`config.mk`:
```
export PLATFORM = ihp-sg13g2
export DESIGN_NAME = alu_mul_seq_flat
export DESIGN_NICKNAME = d
export VERILOG_FILES = /design/src/rtl/alu_pkg.sv /design/src/rtl/alu_mul_seq_if.sv /design/src/rtl/alu_mul_seq_alu.sv /design/src/rtl/alu_mul_seq.sv /design/src/flat_wrapper.sv
export SDC_FILE = /design/constraint.sdc
export NUM_CORES = 1
export LEC_CHECK = 0
export BUFFER_PORTS_ARGS = -buffer_cell sg13g2_buf_4
export CAP_MARGIN = 30
export CORE_MARGIN = 22
export CORE_UTILIZATION = 30
export DETAILED_ROUTE_END_ITERATION = 10
export SYNTH_ARGS = -nofsm -noshare
export SYNTH_HDL_FRONTEND = slang
export SYNTH_SLANG_ARGS = --single-unit
```
`constraint.sdc`:
```
create_clock -name clk -period 5.2 [get_ports clk]
set_clock_uncertainty 0.2 [all_clocks]
set_input_delay 1.04 -clock clk [delete_from_list [all_inputs] [get_ports clk]]
set_output_delay 1.04 -clock clk [all_outputs]
set_load 0.1 [all_outputs]
```
`src/rtl/alu_pkg.sv`:
```
// rtl/alu_pkg.sv - shared ALU opcodes and multiply sequencer state type
package alu_pkg;

  localparam int ALU_WIDTH = 64;

  localparam logic [2:0] ALU_PASS_B = 3'b000;
  localparam logic [2:0] ALU_ADD    = 3'b010;
  localparam logic [2:0] ALU_SUB    = 3'b011;
  localparam logic [2:0] ALU_AND    = 3'b100;
  localparam logic [2:0] ALU_OR     = 3'b101;
  localparam logic [2:0] ALU_XOR    = 3'b110;

  // Iteration index at which a full-length multiply finishes
  localparam logic [5:0] MUL_LAST_ITER = 6'd63;

  typedef enum logic [1:0] {
    ST_IDLE = 2'd0,
    ST_RUN  = 2'd1,
    ST_DONE = 2'd2
  } mul_state_e;

endpackage

```
`src/rtl/alu_mul_seq_if.sv`:
```
// rtl/alu_mul_seq_if.sv - operand/result handshake bundle for the multiply sequencer
interface alu_mul_seq_if #(
  parameter int WIDTH = 64
);

  logic             start_valid;
  logic             start_ready;
  logic [WIDTH-1:0] a;
  logic [WIDTH-1:0] b;
  logic             res_valid;
  logic             res_ready;
  logic [WIDTH-1:0] product;
  logic             ovf;
  logic             zero;
  logic             busy;

  modport master (
    output start_valid, a, b, res_ready,
    input  start_ready, res_valid, product, ovf, zero, busy
  );

  modport slave (
    input  start_valid, a, b, res_ready,
    output start_ready, res_valid, product, ovf, zero, busy
  );

endinterface

```
`src/rtl/alu_mul_seq_alu.sv`:
```
// rtl/alu_mul_seq_alu.sv - shared 64-bit combinational ALU
module alu
  import alu_pkg::*;
#(
  parameter int WIDTH = ALU_WIDTH
) (
  input  logic [WIDTH-1:0] a_i,
  input  logic [WIDTH-1:0] b_i,
  input  logic [2:0]       cntrl_i,
  output logic [WIDTH-1:0] result_o,
  output logic             carry_out_o,
  output logic             zero_o,
  output logic             negative_o,
  output logic             overflow_o
);

  logic [WIDTH:0] sum_ext;
  logic [WIDTH:0] diff_ext;

  // Subtraction is a + ~b + 1, so carry_out means "no borrow"
  assign sum_ext  = {1'b0, a_i} + {1'b0, b_i};
  assign diff_ext = {1'b0, a_i} + {1'b0, ~b_i} + {{WIDTH{1'b0}}, 1'b1};

  // Operation select and flag generation
  always_comb begin
    result_o    = '0;
    carry_out_o = 1'b0;
    overflow_o  = 1'b0;
    case (cntrl_i)
      ALU_PASS_B: result_o = b_i;
      ALU_ADD: begin
        result_o    = sum_ext[WIDTH-1:0];
        carry_out_o = sum_ext[WIDTH];
        overflow_o  = (a_i[WIDTH-1] == b_i[WIDTH-1]) &&
                      (sum_ext[WIDTH-1] != a_i[WIDTH-1]);
      end
      ALU_SUB: begin
        result_o    = diff_ext[WIDTH-1:0];
        carry_out_o = diff_ext[WIDTH];
        overflow_o  = (a_i[WIDTH-1] != b_i[WIDTH-1]) &&
                      (diff_ext[WIDTH-1] != a_i[WIDTH-1]);
      end
      ALU_AND: result_o = a_i & b_i;
      ALU_OR:  result_o = a_i | b_i;
      ALU_XOR: result_o = a_i ^ b_i;
      default: result_o = '0;
    endcase
    zero_o     = (result_o == '0);
    negative_o = result_o[WIDTH-1];
  end

endmodule

```
`src/rtl/alu_mul_seq.sv`:
```
// rtl/alu_mul_seq.sv - shift-and-add 64x64 multiply sequencer (option: MUL_EARLY_EXIT_EN)
module alu_mul_seq
  import alu_pkg::*;
#(
  parameter int WIDTH = ALU_WIDTH
) (
  input  logic         clk,
  input  logic         rst_n,
  alu_mul_seq_if.slave bus
);

  mul_state_e       state_q,  state_d;
  logic [WIDTH-1:0] acc_q,    acc_d;
  logic [WIDTH-1:0] mcand_q,  mcand_d;
  logic [WIDTH-1:0] mplier_q, mplier_d;
  logic [5:0]       cnt_q,    cnt_d;
  logic             lost_q,   lost_d;
  logic             ovf_r_q,  ovf_r_d;
  logic [WIDTH-1:0] prod_q,   prod_d;
  logic             fovf_q,   fovf_d;
  logic             fzero_q,  fzero_d;

  logic [WIDTH-1:0] alu_result;
  logic             alu_carry;
  logic             alu_zero_unused;
  logic             alu_neg_unused;
  logic             alu_ovf_unused;
  logic             run_exit;

  alu #(.WIDTH(WIDTH)) u_alu (
    .a_i         (acc_q),
    .b_i         (mcand_q),
    .cntrl_i     (ALU_ADD),
    .result_o    (alu_result),
    .carry_out_o (alu_carry),
    .zero_o      (alu_zero_unused),
    .negative_o  (alu_neg_unused),
    .overflow_o  (alu_ovf_unused)
  );

  // Next-state, iteration datapath and result capture
  always_comb begin
    state_d  = state_q;
    acc_d    = acc_q;
    mcand_d  = mcand_q;
    mplier_d = mplier_q;
    cnt_d    = cnt_q;
    lost_d   = lost_q;
    ovf_r_d  = ovf_r_q;
    prod_d   = prod_q;
    fovf_d   = fovf_q;
    fzero_d  = fzero_q;
    run_exit = 1'b0;
    case (state_q)
      ST_IDLE: begin
        if (bus.start_valid) begin
          state_d  = ST_RUN;
          mcand_d  = bus.a;
          mplier_d = bus.b;
          acc_d    = '0;
          cnt_d    = '0;
          lost_d   = 1'b0;
          ovf_r_d  = 1'b0;
        end
      end
      ST_RUN: begin
        // lost_q covers bits already shifted out of mcand before this step
        if (mplier_q[0]) begin
          acc_d   = alu_result;
          ovf_r_d = ovf_r_q | alu_carry | lost_q;
        end
        lost_d   = lost_q | mcand_q[WIDTH-1];
        mcand_d  = {mcand_q[WIDTH-2:0], 1'b0};
        mplier_d = {1'b0, mplier_q[WIDTH-1:1]};
        cnt_d    = cnt_q + 6'd1;
`ifdef MUL_EARLY_EXIT_EN
        // No multiplier bits left: further iterations cannot change acc or ovf
        run_exit = (cnt_q == MUL_LAST_ITER) || (mplier_d == '0);
`else
        run_exit = (cnt_q == MUL_LAST_ITER);
`endif
        if (run_exit) begin
          state_d = ST_DONE;
          prod_d  = acc_d;
          fovf_d  = ovf_r_d;
          fzero_d = (acc_d == '0);
        end
      end
      ST_DONE: begin
        if (bus.res_ready) begin
          state_d = ST_IDLE;
          prod_d  = '0;
          fovf_d  = 1'b0;
          fzero_d = 1'b0;
        end
      end
      default: state_d = ST_IDLE;
    endcase
  end

  // State and datapath registers, cleared asynchronously
  always_ff @(posedge clk or negedge rst_n) begin
    if (!rst_n) begin
      state_q  <= ST_IDLE;
      acc_q    <= '0;
      mcand_q  <= '0;
      mplier_q <= '0;
      cnt_q    <= '0;
      lost_q   <= 1'b0;
      ovf_r_q  <= 1'b0;
      prod_q   <= '0;
      fovf_q   <= 1'b0;
      fzero_q  <= 1'b0;
    end else begin
      state_q  <= state_d;
      acc_q    <= acc_d;
      mcand_q  <= mcand_d;
      mplier_q <= mplier_d;
      cnt_q    <= cnt_d;
      lost_q   <= lost_d;
      ovf_r_q  <= ovf_r_d;
      prod_q   <= prod_d;
      fovf_q   <= fovf_d;
      fzero_q  <= fzero_d;
    end
  end

  assign bus.start_ready = (state_q == ST_IDLE);
  assign bus.busy        = (state_q == ST_RUN);
  assign bus.res_valid   = (state_q == ST_DONE);
  assign bus.product     = prod_q;
  assign bus.ovf         = fovf_q;
  assign bus.zero        = fzero_q;

endmodule

```
`src/flat_wrapper.sv`:
```
// flat-port wrapper written by rule: the top's interface ports become plain ports
module alu_mul_seq_flat import alu_pkg::*;
#(
  parameter int WIDTH = ALU_WIDTH
)
  (clk, rst_n, bus_start_valid, bus_a, bus_b, bus_res_ready, bus_start_ready, bus_res_valid, bus_product, bus_ovf, bus_zero, bus_busy);
  alu_mul_seq_if #(.WIDTH(WIDTH)) bus_i ();
  input  logic clk;
  input  logic rst_n;
  input wire logic [$bits(bus_i.start_valid)-1:0] bus_start_valid;
  input wire logic [$bits(bus_i.a)-1:0] bus_a;
  input wire logic [$bits(bus_i.b)-1:0] bus_b;
  input wire logic [$bits(bus_i.res_ready)-1:0] bus_res_ready;
  output wire logic [$bits(bus_i.start_ready)-1:0] bus_start_ready;
  output wire logic [$bits(bus_i.res_valid)-1:0] bus_res_valid;
  output wire logic [$bits(bus_i.product)-1:0] bus_product;
  output wire logic [$bits(bus_i.ovf)-1:0] bus_ovf;
  output wire logic [$bits(bus_i.zero)-1:0] bus_zero;
  output wire logic [$bits(bus_i.busy)-1:0] bus_busy;
  assign bus_i.start_valid = bus_start_valid;
  assign bus_i.a = bus_a;
  assign bus_i.b = bus_b;
  assign bus_i.res_ready = bus_res_ready;
  assign bus_start_ready = bus_i.start_ready;
  assign bus_res_valid = bus_i.res_valid;
  assign bus_product = bus_i.product;
  assign bus_ovf = bus_i.ovf;
  assign bus_zero = bus_i.zero;
  assign bus_busy = bus_i.busy;
  alu_mul_seq #(.WIDTH(WIDTH)) u_core (.clk(clk), .rst_n(rst_n), .bus(bus_i));
endmodule
```
**Word level (Yosys, flattened, before mapping)**

Index checks and enable logic that the tools add are counted.
Widths: inputs -> output; s select.

- Register bits after elaboration: 268
- Latch bits: 0
- Bits in writable memories: 0
- Memory bits (read-only): 0
- Input port bits: 132
- Output and inout bits: 69
- Word-level logic and storage cells: 54
- Memories kept: 0

- Add/subtract/negate cells: 2
- $mul: 0
- Divide/modulo/power cells: 0
- $lt $le $gt $ge: 0
- Equal/unequal tests: 6
- Shifts and indexed selects: 0
- Muxes and demuxes: 26
- Bitwise gates (word level): 3
- Reduce and logical (&&, ||, !) cells: 7

Operators by type and width:

| cell | number |
|---|---|
| $pmux 64 s2 | 4 |
| $mux 64 | 7 |
| $add 64x64->65 | 1 |
| $logic_not 64->1 | 1 |
| $pmux 6 s2 | 1 |
| $pmux 1 s2 | 4 |
| $add 6x1->6 const B | 1 |
| $eq 6x6->1 const B | 1 |
| $mux 2 | 3 |
| $mux 6 | 1 |
| $pmux 2 s3 | 1 |
| $reduce_and 3->1 | 2 |
| $mux 1 | 5 |
| $ne 2x2->1 const B | 2 |
| $reduce_bool 2->1 | 2 |
| $or 1x1->1 | 3 |
| $eq 2x1->1 const B | 1 |
| $eq 2x2->1 const B | 1 |
| $logic_not 2->1 | 1 |
| $ne 2x1->1 const B | 1 |
| $reduce_and 2->1 | 1 |

**Longest topological paths before layout**

Gate-level depths: netlist (run 1).

- Word-level depth: 6
- Depth in mapped cells: 24
- Mapped depth without buffers: 17

**Modules after synthesis**

Synthesis (run 1) repeated with hierarchy kept, for this count alone.

- Cells, all modules: 3908
- Area, all modules: 47383.9 um^2

By module, submodules not included:

| module | times used | cells each | area each (um^2) | seq. area each (um^2) |
|---|---|---|---|---|
| alu | 1 | 2589 | 24418.1 | 0.0 |
| alu_mul_seq | 1 | 1319 | 22965.8 | 13129.0 |

**Worst setup path before layout (run 1)**

Ideal clock, no wire load.

- Kind: register to register
- Start: reg u_core.acc_q[0]
- End: reg u_core.fzero_q (netlist: u_core.bus.zero)
- Setup time: 0.117 ns
- Arrival time: 2.723 ns
- Required time: 4.883 ns
- Path slack: 2.160 ns
- Cell stages (with the launch flop): 23
- Buffers on the path: 5
- Period minus slack after synthesis: 3.040 ns
- Path through: dfrbpq_1 > buf_8 > a21o_2 > a221oi_1 > o21ai_1 > nand4_1 > buf_4 > and3_2 > buf_8 > o21ai_1 > buf_4 > and2_1 > buf_2 > mux2_1 > xor2_1 > nand4_1 > nor4_1 > and4_1 > nand4_1 > nor4_2 > and4_1 > and4_1 > a21o_1

- Word-level cells in the longest chain between the ends: 6

RTL lines:

| what | line | text |
|---|---|---|
| start, declared | alu_mul_seq.sv:13 | `logic [WIDTH-1:0] acc_q, acc_d;` |
| start signal, assigned | alu_mul_seq.sv:105 | `acc_q <= '0;` |
| start signal, assigned | alu_mul_seq.sv:116 | `acc_q <= acc_d;` |
| $add 64x64->65 | alu_mul_seq_alu.sv:21 | `assign sum_ext = {1'b0, a_i} + {1'b0, b_i};` |
| $mux 64 (*) | alu_mul_seq.sv:68 | `if (mplier_q[0]) begin` |
| $mux 64 (*) | alu_mul_seq.sv:54 | `case (state_q)` |
| $logic_not 64->1 (*) | alu_mul_seq.sv:86 | `fzero_d = (acc_d == '0);` |
| $mux 1 (*) | alu_mul_seq.sv:82 | `if (run_exit) begin` |
| $pmux 1 s2 (*) | alu_mul_seq.sv:54 |  |
| end signal, assigned | alu_mul_seq.sv:124 | `fzero_q <= fzero_d;` |
| end, declared | alu_mul_seq.sv:21 | `logic fzero_q, fzero_d;` |

Every way passes the cells marked *; elsewhere a longest branch is shown, timed or not. The select of a mux whose other input is x is not followed.
A chain may end at the register's enable or synchronous reset.

**Worst setup path in the final report (run 1)**

- Start: reg u_core.mcand_q[6]
- End: reg u_core.fzero_q (netlist: u_core.bus.zero)

- Word-level cells in the longest chain between the ends: 6

RTL lines:

| what | line | text |
|---|---|---|
| start, declared | alu_mul_seq.sv:14 | `logic [WIDTH-1:0] mcand_q, mcand_d;` |
| start signal, assigned | alu_mul_seq.sv:117 | `mcand_q <= mcand_d;` |
| $add 64x64->65 | alu_mul_seq_alu.sv:21 |  |
| $mux 64 | alu_mul_seq.sv:68 |  |
| $mux 64 | alu_mul_seq.sv:54 |  |
| $logic_not 64->1 | alu_mul_seq.sv:86 |  |
| $mux 1 | alu_mul_seq.sv:82 |  |
| $pmux 1 s2 | alu_mul_seq.sv:54 |  |

Every way passes these cells. The select of a mux whose other input is x is not followed.

==> results.sh, run 1 <==
export IMPL_clk_path_buf_depth=3
export IMPL_clock_fmax_mhz=246
export IMPL_fp_dieW_um=368
export IMPL_synth_area_leaders="dfrbpq_1 42%, o21ai_1 9.5%, nand2_1 7.6%"
export IMPL_routed_wl_um=80000
export IMPL_crit_fanout=8
export IMPL_drt_vias_per_instance=6.78
export IMPL_worst_setup_path_type="flop to flop"
export IMPL_worst_slack_ns=1.13
export IMPL_pre_cts_slack_ns=1.24
export IMPL_cts_clk_slew_worst_paths_ns=0.03
export IMPL_rsz0062_at_grt="no"
export IMPL_end_kind="flop"
export IMPL_crit_slowest_cell="o21ai_1"
export IMPL_row_count=85
export IMPL_vias=16505
export IMPL_clock_sinks=268
export IMPL_cts_hold_buf=0
export IMPL_setup_violations=0
export IMPL_drc_errors=0
export IMPL_drtAntennaViolNets=0
export IMPL_cts_root_buf="buf_16"
export IMPL_finalSetupTns_ns=0
export IMPL_layout_drive_gt1_share=0.111
export IMPL_hold_viol=0
export IMPL_synth_top_area_frac=0.417
export IMPL_power_mw=9.93
export IMPL_place_port_buffers=200
export IMPL_htreeDepth=3
export IMPL_antenna_found_initial=0
export IMPL_wl_metal4_um=2540
export IMPL_crit_path_cell_trace="nor2_1 > nor4_1 > and3_1 > nand4_1 > and3_2 > o21ai_1 > a21oi_2 > o21ai_1 > a221oi_1 > xnor2_1 > nand2_1 > xor2_1 > nand4_1 > nor4_2 > and4_1 > and4_1 > a21o_1"
export IMPL_drv_fanout=0
export IMPL_hp_start="u_core.bus.product[34]$_DFFE_PN0P_"
export IMPL_leakagePower_nw=4440
export IMPL_clk_latency_ns=0.27
export IMPL_slew_headroom=0.766
export IMPL_final_cell_mix="330 x o21ai_1, 328 x nand2_1, 268 x dfrbpq_1"
export IMPL_syn_inst=2220
export IMPL_hold_path_end="u_core.bus.product[34]$_DFFE_PN0P_"
export IMPL_fin_cells=2433
export IMPL_placedCellCount=2383
export IMPL_hold_ws_ns=0.0851
export IMPL_cp_arrival_ns=4.03
export IMPL_area_growth_syn_to_layout_pct=14.7
export IMPL_post_cts_resize_count=0
export IMPL_n_tap_cell=0
export IMPL_synth_area_per_cell_um2=14.2
export IMPL_hp_class="flop to flop"
export IMPL_p_per_area_mw_per_mm2=275
export IMPL_synth_ff_type="dfrbpq_1"
export IMPL_n_antenna_cell=0
export IMPL_synth_cell_types=36
export IMPL_design_core_area_mm2=0.104
export IMPL_ys_ff_latch=268
export IMPL_placed_cell_area_mm2=0.0339
export IMPL_cp_data_required_time_ns=5.16
export IMPL_wl_metal2_um=38700
export IMPL_fin_crit_sh=0.783
export IMPL_period_needed_ns=4.07
export IMPL_synthesis_area_mm2=0.0315
export IMPL_dr_pass1_iters=5
export IMPL_vdd_ir_drop_worst_uv=7340
export IMPL_drt_iter0_drc=893
export IMPL_start_util=0.303
export IMPL_slowest_delay_ns=0.41
export IMPL_finish_utilization=0.348
export IMPL_io_pins=201
export IMPL_rr_endpoint="u_core.bus.zero$_DFFE_PN0P_"
export IMPL_max_slew_worst_pin_slew_ns=0.588
export IMPL_syn_nets=2352
export IMPL_cp_start_kind="flop"
export IMPL_yosys_area_top_type="dfrbpq_1"
export IMPL_cts_setup_buffers=0
export IMPL_rr_startpoint="u_core.mcand_q[6]$_DFFE_PN0P_"
export IMPL_grt_ovfl_total=0
export IMPL_hold_depth=2
export IMPL_layout_commonest_cell="o21ai_1"
export IMPL_wl_metal3_um=38700
export IMPL_wl_per_cell_um=32.9
export IMPL_outcome="finished clean"
export IMPL_r2r_cells=17
export IMPL_dieArea_mm2=0.135
export IMPL_cts_tree="done"
export IMPL_synth_warnings=1
export IMPL_die_h_um=368
export IMPL_fin_nets=2560
export IMPL_dp_hpwl_um=64200
export IMPL_slew_viol_final=0
export IMPL_cts_made_buffers=43
export IMPL_grt_max_degree=9
export IMPL_grt_first_pass_wirelength_um=120000
export IMPL_drv_cap=0
export IMPL_gp_congestion=0.550
export IMPL_grt_pass1_vias=16794
export IMPL_final_area_mm2=0.0361
export IMPL_seq_area_frac_synth=0.417
export IMPL_gr_usage_all_layers=0.0751
export IMPL_r2r_slack_ns=1.13
-- registers in the layout (all words and copies together), names as in the netlist, 2 cells and up --
register / flops
u_core.bus.product: 64
u_core.state_q: 2
u_core.acc_q: 64
u_core.mcand_q: 64
u_core.cnt_q: 6
u_core.mplier_q: 64
-- per-layer routing --
layer	vias to the layer above	track usage	part of all wire
Metal1	8261	-	-
Metal2	7790	0.172	0.48
Metal3	452	0.132	0.48
Metal4	2	0.000684	0.032
Metal5	-	0	0.000025
-- synth_stat cells, drive strengths merged, types with 37 or more instances --
library cell  instances
a21o                 78
a21oi                94
a22oi               163
and2                 44
buf                 277
dfrbpq              268
inv                  82
nand2               328
nand3                48
nor2                106
nor3                 53
o21ai               330
or2                  37
xnor2                79
xor2                 54
-- critical path, delay by kind of cell, from the launching register on --
| kind | cells | cell delay, ns |
|---|---|---|
| AOI/OAI and AO/OA | 5 | 1.31 |
| xor gates and xnor gates | 2 | 0.30 |
| DFF | 1 | 0.24 |
| and+or+nand+nor | 10 | 1.92 |
-- cell families (layout without fill, tap and decap cells) --
group                     after synthesis  after routing  synth area share
AOI/OAI and AO/OA                     699            699             0.227
xor gates and xnor gates              133            133            0.0613
buffers and inverters                 359            572            0.0857
DFF                                   268            268             0.417
muxes                                   7              7           0.00403
and+or+nand+nor                       754            754             0.206
-- how the worst max path moves through the flow --
stage          depth (start not counted)  slack, ns                           to                          start
2_1_floorplan                         22       2.16  u_core.bus.zero$_DFFE_PN0P_    u_core.acc_q[0]$_DFFE_PN0P_
3_5_place_dp                          17       1.24  u_core.bus.zero$_DFFE_PN0P_    u_core.acc_q[6]$_DFFE_PN0P_
4_1_cts                               17       1.17  u_core.bus.zero$_DFFE_PN0P_    u_core.acc_q[6]$_DFFE_PN0P_
3_3_place_gp                          17       1.37  u_core.bus.zero$_DFFE_PN0P_  u_core.mcand_q[6]$_DFFE_PN0P_
6_report                              17       1.13  u_core.bus.zero$_DFFE_PN0P_  u_core.mcand_q[6]$_DFFE_PN0P_
5_1_grt                               17       0.85  u_core.bus.zero$_DFFE_PN0P_    u_core.acc_q[6]$_DFFE_PN0P_
-- report_power, final --
group	internal (mW)	switching, mW	total [mW]
clock network	1.37	0.691	2.07
registers	3.80	0.495	4.30
logic	1.29	2.28	3.56
-- final cells by class --
class                   instances  area (um^2)
fillers                      6752        67800
flip-flops and latches        268        13100
inverters                      82          446
clock buffers                  49         2220
multi-input cells            1593        15700
clock inverters                 1         10.9
repair buffers                440         4640
Power figures use the tool's default switching activity.
==> run 2, diff against run 1 <==
- clock period: 5.2 -> 4.01 ns (I/O delays scaled with it)
==> results.sh, run 2 (synthesized netlist as in run 1, its figures left out) <==
export IMPL_outcome="finished clean"
export IMPL_fillers=6673
export IMPL_cp_data_required_time_ns=3.98
export IMPL_wl_metal4_um=2710
export IMPL_grt_first_pass_wirelength_um=120000
export IMPL_drv_fanout=0
export IMPL_cp_arrival_ns=3.67
export IMPL_slowest_delay_ns=0.30
export IMPL_fin_nets=2572
export IMPL_die_h_um=368
export IMPL_n_tap_cell=0
export IMPL_row_count=85
export IMPL_crit_path_cell_trace="buf_1 > and3_1 > a21oi_1 > o21ai_1 > a21oi_1 > and3_2 > o21ai_1 > buf_1 > and2_1 > mux2_1 > nand2b_1 > xor2_1 > nor3_1 > and4_1 > nand4_1 > nor4_2 > and4_1 > and4_1 > a21o_1"
export IMPL_max_slew_worst_pin_slew_ns=0.524
export IMPL_area_growth_syn_to_layout_pct=15.0
export IMPL_dieArea_mm2=0.135
export IMPL_pre_cts_slack_ns=0.251
export IMPL_clk_path_buf_depth=3
export IMPL_clock_sinks=268
export IMPL_clk_latency_ns=0.28
export IMPL_slew_viol_final=0
export IMPL_crit_slowest_cell="o21ai_1"
export IMPL_final_cell_mix="330 x o21ai_1, 328 x nand2_1, 268 x dfrbpq_1"
export IMPL_placedCellCount=2390
export IMPL_wl_metal3_um=38700
export IMPL_place_port_buffers=200
export IMPL_fp_dieW_um=368
export IMPL_drv_cap=0
export IMPL_clock_fmax_mhz=270
export IMPL_io_pins=201
export IMPL_layout_drive_gt1_share=0.114
export IMPL_vdd_ir_drop_worst_uv=6030
export IMPL_gp_congestion=0.553
export IMPL_worst_setup_path_type="flop to flop"
export IMPL_setup_violations=0
export IMPL_dp_hpwl_um=64800
export IMPL_hold_ws_ns=0.0834
export IMPL_grt_pass1_vias=16728
export IMPL_vias=16701
export IMPL_p_per_area_mw_per_mm2=356
export IMPL_cts_tree="done"
export IMPL_routed_wl_um=80300
export IMPL_start_util=0.303
export IMPL_gr_usage_all_layers=0.0755
export IMPL_n_antenna_cell=0
export IMPL_slew_headroom=0.791
export IMPL_leakagePower_nw=4450
export IMPL_wl_per_cell_um=32.8
export IMPL_grt_max_degree=9
export IMPL_antenna_found_initial=0
export IMPL_grt_ovfl_total=0
export IMPL_drtAntennaViolNets=0
export IMPL_drt_vias_per_instance=6.83
export IMPL_drc_errors=0
export IMPL_worst_slack_ns=0.308
export IMPL_post_cts_resize_count=0
export IMPL_fin_crit_sh=0.923
export IMPL_design_core_area_mm2=0.104
export IMPL_hp_class="flop to flop"
export IMPL_rsz0062_at_grt="no"
export IMPL_dr_pass1_iters=5
export IMPL_cts_root_buf="buf_16"
export IMPL_period_needed_ns=3.70
export IMPL_wl_metal2_um=38600
export IMPL_fin_cells=2445
export IMPL_cts_made_buffers=43
export IMPL_htreeDepth=3
export IMPL_cpMostUsedCell="and4_1"
export IMPL_cp_start_kind="flop"
export IMPL_end_kind="flop"
export IMPL_cts_clk_slew_worst_paths_ns=0.03
export IMPL_layout_commonest_cell="o21ai_1"
export IMPL_crit_fanout=6
export IMPL_hold_viol=0
export IMPL_drt_iter0_drc=1057
export IMPL_finalSetupTns_ns=0
-- run 2: cell type report --
class / instances / area, um^2 / share of cell area
inverters: 82 / 446 / 0.0123
repair buffers: 452 / 4750 / 0.131
flip-flops and latches: 268 / 13100 / 0.362
multi-input cells: 1593 / 15700 / 0.433
clock inverters: 1 / 10.9 / 0.000300
clock buffers: 49 / 2220 / 0.0613
-- run 2: timing repair --
item | in CTS | in global routing
hold buffers | 0 | 0
hold endpoints to repair | 0 | 0
setup buffers | 0 | 5
endpoints found under the setup margin | 0 | 1
-- run 2: worst paths after layout --
kind,from,endpoint,slack (ns),depth (start not counted)
worst max-delay path,u_core.acc_q[5]$_DFFE_PN0P_,u_core.bus.zero$_DFFE_PN0P_,0.31,19
worst min-delay path,u_core.bus.product[53]$_DFFE_PN0P_,u_core.bus.product[53]$_DFFE_PN0P_,0.08,2
worst max register to register,u_core.acc_q[5]$_DFFE_PN0P_,u_core.bus.zero$_DFFE_PN0P_,0.31,19
worst min register to register,u_core.bus.product[53]$_DFFE_PN0P_,u_core.bus.product[53]$_DFFE_PN0P_,0.08,2
max in group asynchronous,rst_n,u_core.mcand_q[23]$_DFFE_PN0P_,2.02,5
min in group asynchronous,rst_n,u_core.bus.product[51]$_DFFE_PN0P_,0.55,1
-- run 2: layer usage --
| layer | up-vias | GRT usage | part of all wire |
|---|---|---|---|
| Metal4 | 10 | 0.000280 | 0.034 |
| Metal5 | - | 0.000897 | 0.0034 |
| Metal1 | 8285 | - | - |
| Metal2 | 7896 | 0.173 | 0.48 |
| Metal3 | 510 | 0.131 | 0.48 |
-- run 2: metrics by stage --
step / utilization / instance area, um^2 / total power [mW]
5_1_grt: 0.349 / 36200 / 13.5
2_1_floorplan: - / 31500 / 8.96
4_1_cts: 0.348 / 36200 / 12.9
6_report: 0.349 / 36200 / 12.9
3_5_place_dp: 0.327 / 34000 / 10.2
3_3_place_gp: 0.327 / 34000 / 10.1
-- run 2: worst max-delay path: cells and delay by family, from the launching register on --
| kind | cells | cell delay, ns |
|---|---|---|
| simple gates | 10 | 1.68 |
| compound gates | 5 | 0.83 |
| buf+inv | 2 | 0.34 |
| flops | 1 | 0.23 |
| mux | 1 | 0.17 |
| xor+xnor | 1 | 0.14 |
-- run 2: where the power goes --
group / internal (mW) / total, mW / switching, mW
Sequential: 4.93 / 5.62 / 0.686
Combinational: 1.68 / 4.62 / 2.94
Clock: 1.78 / 2.66 / 0.880
Total: 8.39 / 12.9 / 4.50
